File: src/rtl/instr_encoder_if.sv
// Bus bundle for the instruction encoder: program-load control,
// the instruction field handshake, the memory write port and status.
interface instr_encoder_if;
    logic        start;
    logic [31:0] base_addr;

    logic        in_valid;
    logic        in_ready;
    logic [2:0]  in_fmt;
    logic [6:0]  in_opcode;
    logic [4:0]  in_rd;
    logic [4:0]  in_rs1;
    logic [4:0]  in_rs2;
    logic [2:0]  in_funct3;
    logic [6:0]  in_funct7;
    logic [31:0] in_imm;
    logic        in_last;

    logic        mem_we;
    logic [31:0] mem_addr;
    logic [31:0] mem_wdata;
    logic        busy;
    logic        done;
    logic        err;
    logic [15:0] count;

    modport master (
        output start, base_addr,
        output in_valid, in_fmt, in_opcode, in_rd, in_rs1, in_rs2,
        output in_funct3, in_funct7, in_imm, in_last,
        input  in_ready,
        input  mem_we, mem_addr, mem_wdata, busy, done, err, count
    );

    modport slave (
        input  start, base_addr,
        input  in_valid, in_fmt, in_opcode, in_rd, in_rs1, in_rs2,
        input  in_funct3, in_funct7, in_imm, in_last,
        output in_ready,
        output mem_we, mem_addr, mem_wdata, busy, done, err, count
    );
endinterface

File: src/rtl/instr_encoder.sv
// Instruction encoder: accepts decoded RISC-V style instruction fields one
// at a time, packs them into 32-bit words and writes them to consecutive
// word addresses starting at base_addr. Immediates that cannot be encoded
// abort the program load with a sticky error flag.
module instr_encoder (
    input  logic           clk,
    input  logic           reset,
    instr_encoder_if.slave bus
);

    typedef enum logic [2:0] {
        IDLE,
        ACCEPT,
        ENCODE,
        WRITE,
        FINISH,
        FAIL
    } state_t;

    localparam logic [2:0] FMT_R = 3'd0;
    localparam logic [2:0] FMT_I = 3'd1;
    localparam logic [2:0] FMT_S = 3'd2;
    localparam logic [2:0] FMT_B = 3'd3;
    localparam logic [2:0] FMT_U = 3'd4;
    localparam logic [2:0] FMT_J = 3'd5;

    state_t      state;
    state_t      nextState;

    logic [31:0] addr;
    logic [15:0] count;
    logic        err;
    logic [31:0] memAddr;
    logic [31:0] memWdata;

    logic [2:0]  fmtQ;
    logic [6:0]  opcodeQ;
    logic [4:0]  rdQ;
    logic [4:0]  rs1Q;
    logic [4:0]  rs2Q;
    logic [2:0]  funct3Q;
    logic [6:0]  funct7Q;
    logic [31:0] immQ;
    logic        lastQ;

    logic [31:0] word;
    logic        immOk;
    logic        fits12;
    logic        fits13;
    logic        fits21;

    // An immediate fits an N-bit signed field when every bit above the
    // field's sign bit matches it (all zeros or all ones).
    assign fits12 = (&immQ[31:11]) | ~(|immQ[31:11]);
    assign fits13 = (&immQ[31:12]) | ~(|immQ[31:12]);
    assign fits21 = (&immQ[31:20]) | ~(|immQ[31:20]);

    // Pack the registered fields into an instruction word and decide whether
    // the immediate is representable for the selected format.
    always_comb begin
        word  = {25'd0, opcodeQ};
        immOk = 1'b0;
        case (fmtQ)
            FMT_R: begin
                word  = {funct7Q, rs2Q, rs1Q, funct3Q, rdQ, opcodeQ};
                immOk = 1'b1;
            end
            FMT_I: begin
                word  = {immQ[11:0], rs1Q, funct3Q, rdQ, opcodeQ};
                immOk = fits12;
            end
            FMT_S: begin
                word  = {immQ[11:5], rs2Q, rs1Q, funct3Q, immQ[4:0], opcodeQ};
                immOk = fits12;
            end
            FMT_B: begin
                word  = {immQ[12], immQ[10:5], rs2Q, rs1Q, funct3Q,
                         immQ[4:1], immQ[11], opcodeQ};
                immOk = fits13 & ~immQ[0];
            end
            FMT_U: begin
                word  = {immQ[31:12], rdQ, opcodeQ};
                immOk = ~(|immQ[11:0]);
            end
            FMT_J: begin
                word  = {immQ[20], immQ[10:1], immQ[11], immQ[19:12], rdQ, opcodeQ};
                immOk = fits21 & ~immQ[0];
            end
            default: begin
                word  = {25'd0, opcodeQ};
                immOk = 1'b0;
            end
        endcase
    end

    // State register; reset wins over every other input.
    always_ff @(posedge clk) begin
        if (reset) begin
            state <= IDLE;
        end else begin
            state <= nextState;
        end
    end

    // Sequencing: one instruction takes ACCEPT -> ENCODE -> WRITE, so the
    // write lands two cycles after its handshake.
    always_comb begin
        nextState = state;
        case (state)
            IDLE:    if (bus.start)    nextState = ACCEPT;
            ACCEPT:  if (bus.in_valid) nextState = ENCODE;
            ENCODE:  nextState = immOk ? WRITE : FAIL;
            WRITE:   nextState = lastQ ? FINISH : ACCEPT;
            FINISH:  nextState = IDLE;
            FAIL:    nextState = IDLE;
            default: nextState = IDLE;
        endcase
    end

    // Datapath: capture fields on handshake, stage the write port during
    // ENCODE so it holds its value after the write, advance addr/count after
    // each write and latch the error flag on an aborted load.
    always_ff @(posedge clk) begin
        if (reset) begin
            addr     <= '0;
            count    <= '0;
            err      <= 1'b0;
            memAddr  <= '0;
            memWdata <= '0;
            fmtQ     <= '0;
            opcodeQ  <= '0;
            rdQ      <= '0;
            rs1Q     <= '0;
            rs2Q     <= '0;
            funct3Q  <= '0;
            funct7Q  <= '0;
            immQ     <= '0;
            lastQ    <= 1'b0;
        end else begin
            case (state)
                IDLE: begin
                    if (bus.start) begin
                        addr  <= bus.base_addr;
                        count <= '0;
                        err   <= 1'b0;
                    end
                end
                ACCEPT: begin
                    if (bus.in_valid) begin
                        fmtQ    <= bus.in_fmt;
                        opcodeQ <= bus.in_opcode;
                        rdQ     <= bus.in_rd;
                        rs1Q    <= bus.in_rs1;
                        rs2Q    <= bus.in_rs2;
                        funct3Q <= bus.in_funct3;
                        funct7Q <= bus.in_funct7;
                        immQ    <= bus.in_imm;
                        lastQ   <= bus.in_last;
                    end
                end
                ENCODE: begin
                    if (immOk) begin
                        memAddr  <= addr;
                        memWdata <= word;
                    end
                end
                WRITE: begin
                    addr  <= addr + 32'd4;
                    count <= count + 16'd1;
                end
                FAIL: begin
                    err <= 1'b1;
                end
                default: begin
                end
            endcase
        end
    end

    assign bus.in_ready  = (state == ACCEPT);
    assign bus.mem_we    = (state == WRITE);
    assign bus.mem_addr  = memAddr;
    assign bus.mem_wdata = memWdata;
    assign bus.busy      = (state != IDLE);
    assign bus.done      = (state == FINISH);
    assign bus.err       = err;
    assign bus.count     = count;

endmodule

File: src/flat_wrapper.sv
// flat-port wrapper written by rule: the top's interface ports become plain ports
module instr_encoder_flat 
  (clk, reset, bus_start, bus_base_addr, bus_in_valid, bus_in_fmt, bus_in_opcode, bus_in_rd, bus_in_rs1, bus_in_rs2, bus_in_funct3, bus_in_funct7, bus_in_imm, bus_in_last, bus_in_ready, bus_mem_we, bus_mem_addr, bus_mem_wdata, bus_busy, bus_done, bus_err, bus_count);
  instr_encoder_if bus_i ();
  input  logic clk;
  input  logic reset;
  input wire logic [$bits(bus_i.start)-1:0] bus_start;
  input wire logic [$bits(bus_i.base_addr)-1:0] bus_base_addr;
  input wire logic [$bits(bus_i.in_valid)-1:0] bus_in_valid;
  input wire logic [$bits(bus_i.in_fmt)-1:0] bus_in_fmt;
  input wire logic [$bits(bus_i.in_opcode)-1:0] bus_in_opcode;
  input wire logic [$bits(bus_i.in_rd)-1:0] bus_in_rd;
  input wire logic [$bits(bus_i.in_rs1)-1:0] bus_in_rs1;
  input wire logic [$bits(bus_i.in_rs2)-1:0] bus_in_rs2;
  input wire logic [$bits(bus_i.in_funct3)-1:0] bus_in_funct3;
  input wire logic [$bits(bus_i.in_funct7)-1:0] bus_in_funct7;
  input wire logic [$bits(bus_i.in_imm)-1:0] bus_in_imm;
  input wire logic [$bits(bus_i.in_last)-1:0] bus_in_last;
  output wire logic [$bits(bus_i.in_ready)-1:0] bus_in_ready;
  output wire logic [$bits(bus_i.mem_we)-1:0] bus_mem_we;
  output wire logic [$bits(bus_i.mem_addr)-1:0] bus_mem_addr;
  output wire logic [$bits(bus_i.mem_wdata)-1:0] bus_mem_wdata;
  output wire logic [$bits(bus_i.busy)-1:0] bus_busy;
  output wire logic [$bits(bus_i.done)-1:0] bus_done;
  output wire logic [$bits(bus_i.err)-1:0] bus_err;
  output wire logic [$bits(bus_i.count)-1:0] bus_count;
  assign bus_i.start = bus_start;
  assign bus_i.base_addr = bus_base_addr;
  assign bus_i.in_valid = bus_in_valid;
  assign bus_i.in_fmt = bus_in_fmt;
  assign bus_i.in_opcode = bus_in_opcode;
  assign bus_i.in_rd = bus_in_rd;
  assign bus_i.in_rs1 = bus_in_rs1;
  assign bus_i.in_rs2 = bus_in_rs2;
  assign bus_i.in_funct3 = bus_in_funct3;
  assign bus_i.in_funct7 = bus_in_funct7;
  assign bus_i.in_imm = bus_in_imm;
  assign bus_i.in_last = bus_in_last;
  assign bus_in_ready = bus_i.in_ready;
  assign bus_mem_we = bus_i.mem_we;
  assign bus_mem_addr = bus_i.mem_addr;
  assign bus_mem_wdata = bus_i.mem_wdata;
  assign bus_busy = bus_i.busy;
  assign bus_done = bus_i.done;
  assign bus_err = bus_i.err;
  assign bus_count = bus_i.count;
  instr_encoder u_core (.clk(clk), .reset(reset), .bus(bus_i));
endmodule
File: config.mk
export PLATFORM = asap7
export DESIGN_NAME = instr_encoder_flat
export DESIGN_NICKNAME = d
export VERILOG_FILES = /design/src/rtl/instr_encoder_if.sv /design/src/rtl/instr_encoder.sv /design/src/flat_wrapper.sv
export SDC_FILE = /design/constraint.sdc
export NUM_CORES = 1
export LEC_CHECK = 0
export ABC_AREA = 1
export ABC_CLOCK_PERIOD_IN_PS = 580
export BUFFER_PORTS_ARGS = -buffer_cell BUFx2_ASAP7_75t_R
export CAP_MARGIN = 20
export CORE_UTILIZATION = 55
export CORNER = BC
export DETAILED_ROUTE_END_ITERATION = 10
export PLACE_DENSITY = 0.79
export SETUP_SLACK_MARGIN = 10.0
export SLEW_MARGIN = 20
export SYNTH_ARGS = -nofsm -noshare
export SYNTH_HDL_FRONTEND = slang
export SYNTH_SLANG_ARGS = --single-unit
File: constraint.sdc
# times in ps, capacitances in fF
create_clock -name clk -period 580 [get_ports clk]
set_input_delay 0 -clock clk [delete_from_list [all_inputs] [get_ports clk]]
set_output_delay 0 -clock clk [all_outputs]
set_load 10 [all_outputs]
==> impl_metrics.json, run 1 <==
{
  "pwr-share-seq": 0.364,
  "r2r_slack_ps": 232,
  "start_kind": "register",
  "routedWlPerCell_um": 1.953,
  "syn-num-nets": 1310,
  "yosysTopAreaCell": "DFFHQNx1",
  "slowest_stage": "DFFHQNx1",
  "drc": 0,
  "status": "completed",
  "timing.rr.end": "u_core.addr[19]",
  "grt_pass1_wl_um": 5577,
  "num_io_pins": 189,
  "netlist_instances": 1206,
  "yosysWarnings": 1,
  "switching_share": 0.3771,
  "fp.dieW_um": 18.31,
  "grt_setup_unrepaired": "false",
  "rows": 60,
  "holdCritPathClass": "in2reg",
  "die_area_sq_um": 335.3,
  "r2r_cells": 8,
  "clkPwrFrac": 0.257,
  "crit_path_frequent_cell": "INVx1",
  "final_common_cell": "BUFx2",
  "syn2layout_area_growth_pct": 29.56,
  "arrival_ps": 348,
  "route.m3.wl_um": 1870,
  "grt_pass1_vias": 11630,
  "maxCapViolCount": 0,
  "ant_nets": 0,
  "grt-ovfl-total": 0,
  "core_area_sq_um": 263.3,
  "finalHoldViolations": 0,
  "start_util": 0.5558,
  "max_stage_delay_ps": 51,
  "setup_tns_ps": 0,
  "ys_ff_latch": 184,
  "pwr-share-comb": 0.379,
  "cts_max_level": 4,
  "die_h_um": 18.31,
  "cp_num_buf_inv": 5,
  "wl_m2_um": 1182,
  "path_cells": "INVx1, NAND2x1, BUFx3, INVx1, BUFx6f, BUFx2",
  "setup-violations-final": 0,
  "grt_start_max_net_pins": 71,
  "syn_avg_cell_area_sq_um": 0.1214,
  "hold_end": "u_core.addr[31]",
  "routed-wl-m4_um": 395,
  "cp_max_fo": 30,
  "drive_above_1_share": 0.4439,
  "gp_congestion": 0.5928,
  "hpwl_um": 2250,
  "min_period_ps": 348.5,
  "multi_input_area_sq_um": 76.43,
  "yosysSeqAreaShare": 0.3666,
  "timing.fmax_mhz": 2870,
  "p_leak_uw": 0.1201,
  "dr.pass1.iters": 4,
  "synth_cell_type_count": 37,
  "r2r-start": "u_core.state[2]",
  "final_nets": 1794,
  "fillers": 1196,
  "p_per_area_nw_per_um2": 9234,
  "via_per_inst": 6.838,
  "cpLargestDelayFamily": "buffers and inverters",
  "syn_area_sq_um": 146.4,
  "crit_type": "reg2out",
  "tightest_slew_ps": 198.1,
  "regArea_sq_um": 53.65,
  "clk_path_buf_depth": 2,
  "p_int_uw": 1091,
  "grt_usage": 0.1246,
  "wl_um": 3560,
  "insertion_delay_ps": 64,
  "cts_tree": "built",
  "peakVddDrop_v": 0.004120,
  "slew_headroom": 0.3809,
  "layout_common_cells": "BUFx2, INVx1, DFFHQNx1",
  "numCtsBuffers": 17,
  "slew_violations": 0,
  "netlist.area_leader.share": 0.3666,
  "power.switching_uw": 660.2,
  "drt_first_iter_violations": 336,
  "clock-sinks": 184,
  "endpoint_kind": "output pin",
  "synth.area.top_cells": "DFFHQNx1, NOR2x1, OAI21x1",
  "skew_ps": 5.651,
  "root_buffer": "BUFx4",
  "worstHoldPathCells": 7,
  "worstPathRequired_ps": 580,
  "port_buffers": 188,
  "hp-start": "bus_base_addr[31]",
  "diodes": 0,
  "clk_pin_slew_worst_paths_ps": 14,
  "route.vias.total": 12470,
  "finalHoldWorstSlack_ps": 3.644,
  "min_period_over_period": 0.6008
}
-- sequential cells by signal (all words and copies together) (netlist names) --
signal	count
u_core.rs1Q	5
u_core.rs2Q	5
u_core.fmtQ	3
u_core.lastQ	1
u_core.funct3Q	3
u_core.addr	32
u_core.bus.mem_wdata	32
u_core.bus.err	1
u_core.funct7Q	7
u_core.rdQ	5
u_core.state	3
u_core.immQ	32
u_core.opcodeQ	7
u_core.bus.count	16
u_core.bus.mem_addr	32
-- cell type report --
| class | count | area share |
|---|---|---|
| Clock inverter | 12 | 0.01077 |
| Timing Repair Buffer | 544 | 0.2108 |
| Inverter | 215 | 0.05037 |
| Multi-Input combinational cell | 728 | 0.4031 |
| Clock buffer | 20 | 0.02361 |
| Tap cell | 120 | 0.01845 |
| Sequential cell | 184 | 0.2830 |
-- tightest hold or removal path, stage by stage --
cell and delay [ps]:
BUFx2 11, BUFx2 12, BUFx2 13, AOI22x1 7
BUFx2 14, AOI21x1 6, BUFx2 13
-- metal layers --
layer,vias up,GRT usage,share of wire
M1,4956,-,-
M2,6483,0.2758,0.33
M3,890,0.2707,0.53
M4,133,0.02814,0.11
M5,3,0.02872,0.030
M6,0,0,0.0011
M7,-,0,0
-- stage by stage --
stage                     utilization  instances  area, sq um  setup slack [ps]  power (uW)
after floorplan                     -       1206        146.4             349.6        1156
after global placement         0.6004       1448        158.1             267.5        1232
after detailed placement       0.6004       1448        158.1             262.9        1236
after CTS                      0.7074       1777        186.3             235.3        1737
after global routing           0.7201       1823        189.6             215.4        1792
final                          0.7201       1823        189.6             231.5        1751
-- how the worst max path moves through the flow --
stage | startpoint | to | depth (start not counted)
floorplan | u_core.fmtQ[2] | u_core.bus.mem_wdata[12] | 11
global placement | u_core.fmtQ[2] | u_core.bus.mem_addr[27] | 10
detailed placement | u_core.fmtQ[2] | u_core.bus.mem_wdata[12] | 10
CTS | u_core.state[0] | bus_mem_we | 6
global route | u_core.state[0] | bus_mem_we | 6
finish | u_core.state[0] | bus_mem_we | 6
-- power groups by stage --
stage | combinational (uW) | clock [uW] | sequential, uW
2_1_floorplan | 510 | 0 | 646
3_3_place_gp | 579 | 0 | 653
3_5_place_dp | 583 | 0 | 654
4_1_cts | 647 | 453 | 637
5_1_grt | 686 | 466 | 640
6_report | 663 | 451 | 637
-- Yosys cell counts (all sizes together) --
cell type and n:
AND2 37, AND3 26, AND4 5, AND5 1, AO21 35, AO22 12, AO221 10, AO32 12
AOI21 32, AOI211 2, AOI22 3, AOI221 3, BUF 79, DFFHQN 184, INV 215, NAND2 69
NAND3 11, NOR2 196, NOR3 2, OA21 29, OA211 78, OAI21 85, OAI22 5, OR2 1
OR4 71, OR5 1, XOR2 2
-- kinds of logic after synthesis --
family                 Yosys count  synth area share
buffers and inverters          294            0.1112
XOR/XNOR                         2          0.002192
flip-flops                     184            0.3666
AO/OA/AOI/OAI                  306            0.2414
AND/OR/NAND/NOR                420            0.2786
-- what timing repair did --
action                                 4_1_cts  5_1_grt
hold buffers                               297       46
resized for setup                            0        0
endpoints found under the hold margin      108       36
setup buffers                                0        0
No activity file was read; power rests on OpenSTA's default activity.
==> inputs of run 2 (changes only) <==
ABC_CLOCK_PERIOD_IN_PS = 321   (was 580)
clock period = 321 ps   (was 580 ps; I/O delays follow)
==> run 2 against run 1 <==
The flow now finishes with violations (hold timing). First-iteration DRC count fell by 8.3%. Sequential cell count did not move. Register-to-register slack worse by 210 ps. Worst hold slack lost 6.0 ps. Final cell count rose by 0.60%. Power is 84% higher. Combinational power grew 83%. Die area unchanged. Design area rose by 1.4%. Critical path type is now reg2reg. Largest cell class unchanged.
==> impl_metrics.json, run 2 (synthesis results as in run 1) <==
{
  "max_stage_delay_ps": 66,
  "crit_type": "reg2reg",
  "final_nets": 1805,
  "slew_violations": 0,
  "via_per_inst": 6.879,
  "p_leak_uw": 0.1221,
  "clk_pin_slew_worst_paths_ps": 16,
  "setup-violations-final": 0,
  "core_area_sq_um": 263.3,
  "layout_common_cells": "BUFx2, INVx1, DFFHQNx1",
  "finalHoldViolations": 6,
  "r2r_cells": 10,
  "start_util": 0.5558,
  "grt-ovfl-total": 0,
  "r2r-start": "u_core.fmtQ[2]",
  "fillers": 1183,
  "final_common_cell": "BUFx2",
  "startpoint": "u_core.fmtQ[2]",
  "routedWlPerCell_um": 1.964,
  "grt_setup_unrepaired": "false",
  "cts_tree": "built",
  "fin_area_sq_um": 192.2,
  "start_kind": "register",
  "status": "finished, violations left",
  "drive_above_1_share": 0.4481,
  "num_io_pins": 189,
  "timing.fmax_mhz": 3381,
  "endpoint_kind": "register",
  "numCtsBuffers": 17,
  "min_period_over_period": 0.9213,
  "dr.pass1.iters": 4,
  "root_buffer": "BUFx4",
  "syn2layout_area_growth_pct": 31.34,
  "maxCapViolCount": 0,
  "grt_usage": 0.1240,
  "pre_cts_ws_ps": 34.99,
  "diodes": 0,
  "slowest_stage": "DFFHQNx1",
  "cp_max_fo": 32,
  "arrival_ps": 350,
  "setup_tns_ps": 0,
  "crit_path_frequent_cell": "NOR2x1",
  "die_h_um": 18.31,
  "die_area_sq_um": 335.3,
  "drc": 0,
  "min_period_ps": 295.7,
  "grt_pass1_vias": 11570,
  "timing.rr.end": "u_core.bus.mem_addr[19]",
  "crit_end": "u_core.bus.mem_addr[19]",
  "insertion_delay_ps": 68,
  "gp_congestion": 0.5845,
  "cts_max_level": 4,
  "rows": 60,
  "skew_ps": 7.973,
  "placed_cell_area_sq_um": 159.2,
  "holdCritPathClass": "in2reg",
  "grt_start_max_net_pins": 71,
  "peakVddDrop_v": 0.009714,
  "drt_first_iter_violations": 308,
  "port_buffers": 188,
  "hpwl_um": 2280,
  "layout_setup_ws_ps": 25.26,
  "cp_num_buf_inv": 3,
  "cpLargestDelayFamily": "simple AND/OR/NAND/NOR gates",
  "ant_nets": 0,
  "r2r_slack_ps": 25,
  "route.vias.total": 12620,
  "tightest_slew_ps": 175.1,
  "fp.dieW_um": 18.31,
  "worstPathRequired_ps": 375,
  "violations": "hold timing",
  "slew_headroom": 0.4529,
  "grt_pass1_wl_um": 5533,
  "clock-sinks": 184,
  "finalHoldWorstSlack_ps": -2.333,
  "regArea_sq_um": 53.65,
  "clk_path_buf_depth": 2,
  "multi_input_area_sq_um": 76.43,
  "path_depth": 10,
  "p_per_area_nw_per_um2": 16750,
  "path_cells": "INVx1, NOR2x1, AOI21x1, OAI21x1, NOR2x2, INVx2, OAI21x1, BUFx6f, NOR2x1, NOR2x1",
  "wl_um": 3602
}
[run 2: cell count changes in the layout (fill, tap and decap cells not counted), moves of 2 or more]
| cell | delta |
|---|---|
| BUFx2 | +3 |
| BUFx6f | +7 |
| CKINVDCx6p67 | +2 |
| CKINVDCx8 | +3 |
| INVx8 | -3 |
[run 2: metal layers]
metal | vias up | part of all wire | GRT usage | wire length [um]
M3 | 941 | 0.52 | 0.2745 | 1885
M1 | 4978 | - | - | -
M5 | 0 | 0.030 | 0.02528 | 109
M4 | 134 | 0.12 | 0.03308 | 420
M6 | 0 | 0 | 0 | 0
M2 | 6564 | 0.33 | 0.2664 | 1186
M7 | - | 0 | 0 | 0
[run 2: worst min path at each step]
stage | startpoint | end | slack (ps) | cells past startpoint
final | reset | u_core.bus.mem_addr[29] | -2 | 5
after floorplan | bus_base_addr[31] | u_core.addr[31] | 5 | 2
after CTS | bus_in_funct7[6] | u_core.funct7Q[6] | -28 | 3
after detailed placement | bus_base_addr[1] | u_core.addr[1] | 18 | 2
after global placement | bus_base_addr[1] | u_core.addr[1] | 18 | 2
after global routing | reset | u_core.bus.mem_addr[27] | -1 | 5
[run 2: metrics by stage]
stage | power [uW] | cells | utilization | hold WS [ps]
finish | 3220 | 1834 | 0.7300 | -2.333
global route | 3292 | 1834 | 0.7300 | -1.243
CTS | 3190 | 1786 | 0.7167 | -27.81
detailed placement | 2239 | 1456 | 0.6046 | 18.16
global placement | 2230 | 1456 | 0.6046 | 18.16
floorplan | 2088 | 1206 | - | 4.656
[run 2: where the power goes]
part / switching [uW] / total (uW) / internal [uW]
Clock: 404 / 863 / 459
Sequential: 73.9 / 1150 / 1080
Combinational: 741 / 1210 / 465
[run 2: timing repair]
item / in CTS / in global routing
hold buffers: 298 / 48
endpoints found under the hold margin: 127 / 57
setup buffers: 0 / 0
resized for setup: 0 / 1
endpoints found under the setup margin: 0 / 1
[run 2: cell type report]
cell class,count,share of cell area
Timing Repair Buffer,555,0.2148
Clock inverter,12,0.01616
Tap cell,120,0.01820
Multi-Input combinational cell,728,0.3976
Clock buffer,20,0.02435
Inverter,215,0.04976
Sequential cell,184,0.2791
[run 2: worst register-to-register path: cells and delay by family, from the launching register on]
family          cells  stage delay [ps]
compound gates      3               47
buf+inv             3               69
flops               1               66
simple gates        4              102
==> inputs of run 3 (changes only) <==
ABC_CLOCK_PERIOD_IN_PS = 340   (was 321)
clock period = 340 ps   (was 321 ps; I/O delays follow)
==> run 3 against run 2 <==
The flow now finishes without violations. Global-route usage hardly changed. Register-to-register slack better by 23 ps. Sequential cell count stayed put. Maximum frequency is 1.3% higher. Non-clock buffer count is 3 lower. Power is 8.2% lower. Combinational power is 6% lower. Die area stayed put. Design area is 0.58% lower. Routed wire length is 1.2% lower. Final cell count is 0.16% lower.
==> impl_metrics.json, run 3 (synthesis results as in run 1) <==
{
  "num_io_pins": 189,
  "cts_tree": "built",
  "endpoint_kind": "register",
  "timing.fmax_mhz": 3426,
  "crit_path_frequent_cell": "BUFx2",
  "routed.top_layer": "M5",
  "die_h_um": 18.31,
  "insertion_delay_ps": 65,
  "drt_first_iter_violations": 283,
  "skew_ps": 5.243,
  "cpLargestDelayFamily": "buffers and inverters",
  "wl_um": 3559,
  "start_kind": "register",
  "placed_cell_area_sq_um": 159.0,
  "grt_start_max_net_pins": 71,
  "cp_max_fo": 16,
  "layout_common_cells": "BUFx2, INVx1, DFFHQNx1",
  "status": "completed",
  "path_cells": "AND3x1, NAND2x1, BUFx3, INVx1, AO21x1, BUFx2, NAND2x1, BUFx2, AOI21x1, BUFx2",
  "root_buffer": "BUFx4",
  "p_per_area_nw_per_um2": 15470,
  "holdCritPathClass": "in2reg",
  "start_util": 0.5558,
  "rows": 60,
  "slew_violations": 0,
  "grt-ovfl-total": 0,
  "route.m3.wl_um": 1840,
  "via_per_inst": 6.872,
  "min_period_over_period": 0.8584,
  "slew_headroom": 0.4387,
  "finalHoldViolations": 0,
  "setup_tns_ps": 0,
  "ant_nets": 0,
  "drive_above_1_share": 0.4465,
  "slowest_stage": "DFFHQNx1",
  "clock-sinks": 184,
  "wl_m2_um": 1252,
  "cts_setup_buffers": 0,
  "die_area_sq_um": 335.3,
  "grt_setup_unrepaired": "false",
  "crit_type": "reg2reg",
  "cts_resized": 0,
  "port_buffers": 188,
  "cts_max_level": 4,
  "fp.dieW_um": 18.31,
  "route.vias.total": 12580,
  "arrival_ps": 347,
  "min_period_ps": 291.9,
  "diodes": 0,
  "setup-violations-final": 0,
  "maxCapViolCount": 0,
  "grt_usage": 0.1243,
  "final_common_cell": "BUFx2",
  "grt_pass1_wl_um": 5578,
  "hpwl_um": 2283,
  "clk_path_buf_depth": 2,
  "cts_hold_buf": 300,
  "numCtsBuffers": 17,
  "routed-wl-m4_um": 360,
  "core_area_sq_um": 263.3,
  "routedWlPerCell_um": 1.944,
  "fin_area_sq_um": 191.1,
  "final_nets": 1802,
  "drc": 0,
  "tightest_slew_ps": 179.6,
  "max_stage_delay_ps": 51,
  "worstPathRequired_ps": 396,
  "clk_pin_slew_worst_paths_ps": 15,
  "syn2layout_area_growth_pct": 30.58,
  "peakVddDrop_v": 0.006795,
  "dr.pass1.iters": 4,
  "cp_num_buf_inv": 5,
  "grt_pass1_vias": 11430,
  "p_leak_uw": 0.1209,
  "gp_congestion": 0.5713
}
run 3: cell count changes in the layout (fill, tap and decap cells not counted), sizes merged:
cell,previous run,this run
BUF,575,570
INV,219,221
run 3: worst reg2reg max path, delay by kind of cell (launching register included):
family / cells / stage delay (ps)
AND/OR/NAND/NOR: 3 / 73
buffers and inverters: 5 / 122
flip-flops: 1 / 51
AO/OA/AOI/OAI: 2 / 38
run 3: path summary, 6_finish.rpt:
check,end,depth (start not counted),slack (ps),start
min,u_core.addr[4],6,2,bus_base_addr[4]
max,u_core.addr[28],10,48,u_core.state[2]
max reg2reg,u_core.addr[28],10,48,u_core.state[2]
min reg2reg,u_core.bus.mem_wdata[1],3,46,u_core.opcodeQ[1]
run 3: per-stage QoR:
stage / setup slack [ps] / util / power, uW / hold WS, ps / cells
global route: 40.20 / 0.7258 / 3026 / 1.216 / 1831
detailed placement: 72.92 / 0.6039 / 2109 / 18.02 / 1456
global placement: 75.16 / 0.6039 / 2102 / 18.16 / 1456
CTS: 53.58 / 0.7139 / 2931 / -27.29 / 1788
finish: 48.15 / 0.7258 / 2956 / 2.078 / 1831
floorplan: 109.6 / - / 1972 / 4.656 / 1206
run 3: cell type report:
cell class / count / area (sq um)
inverters: 215 / 9.550
repair buffers: 552 / 40.90
flip-flops and latches: 184 / 53.65
multi-input cells: 728 / 76.43
clock buffers: 18 / 3.805
clock inverters: 14 / 3.281
well taps: 120 / 3.499
fillers: 1179 / 72.20
run 3: power by group:
group	switching, uW	leakage (uW)	internal (uW)
logic	700	0.0857	436
clock network	378	0.00513	357
registers	68.4	0.0301	1020
total	1150	0.121	1810
run 3: per-layer routing:
metal | vias to the layer above | GRT usage
M7 | - | 0
M6 | 0 | 0
M5 | 0 | 0.02872
M4 | 129 | 0.02711
M3 | 869 | 0.2652
M2 | 6612 | 0.2816
M1 | 4972 | -
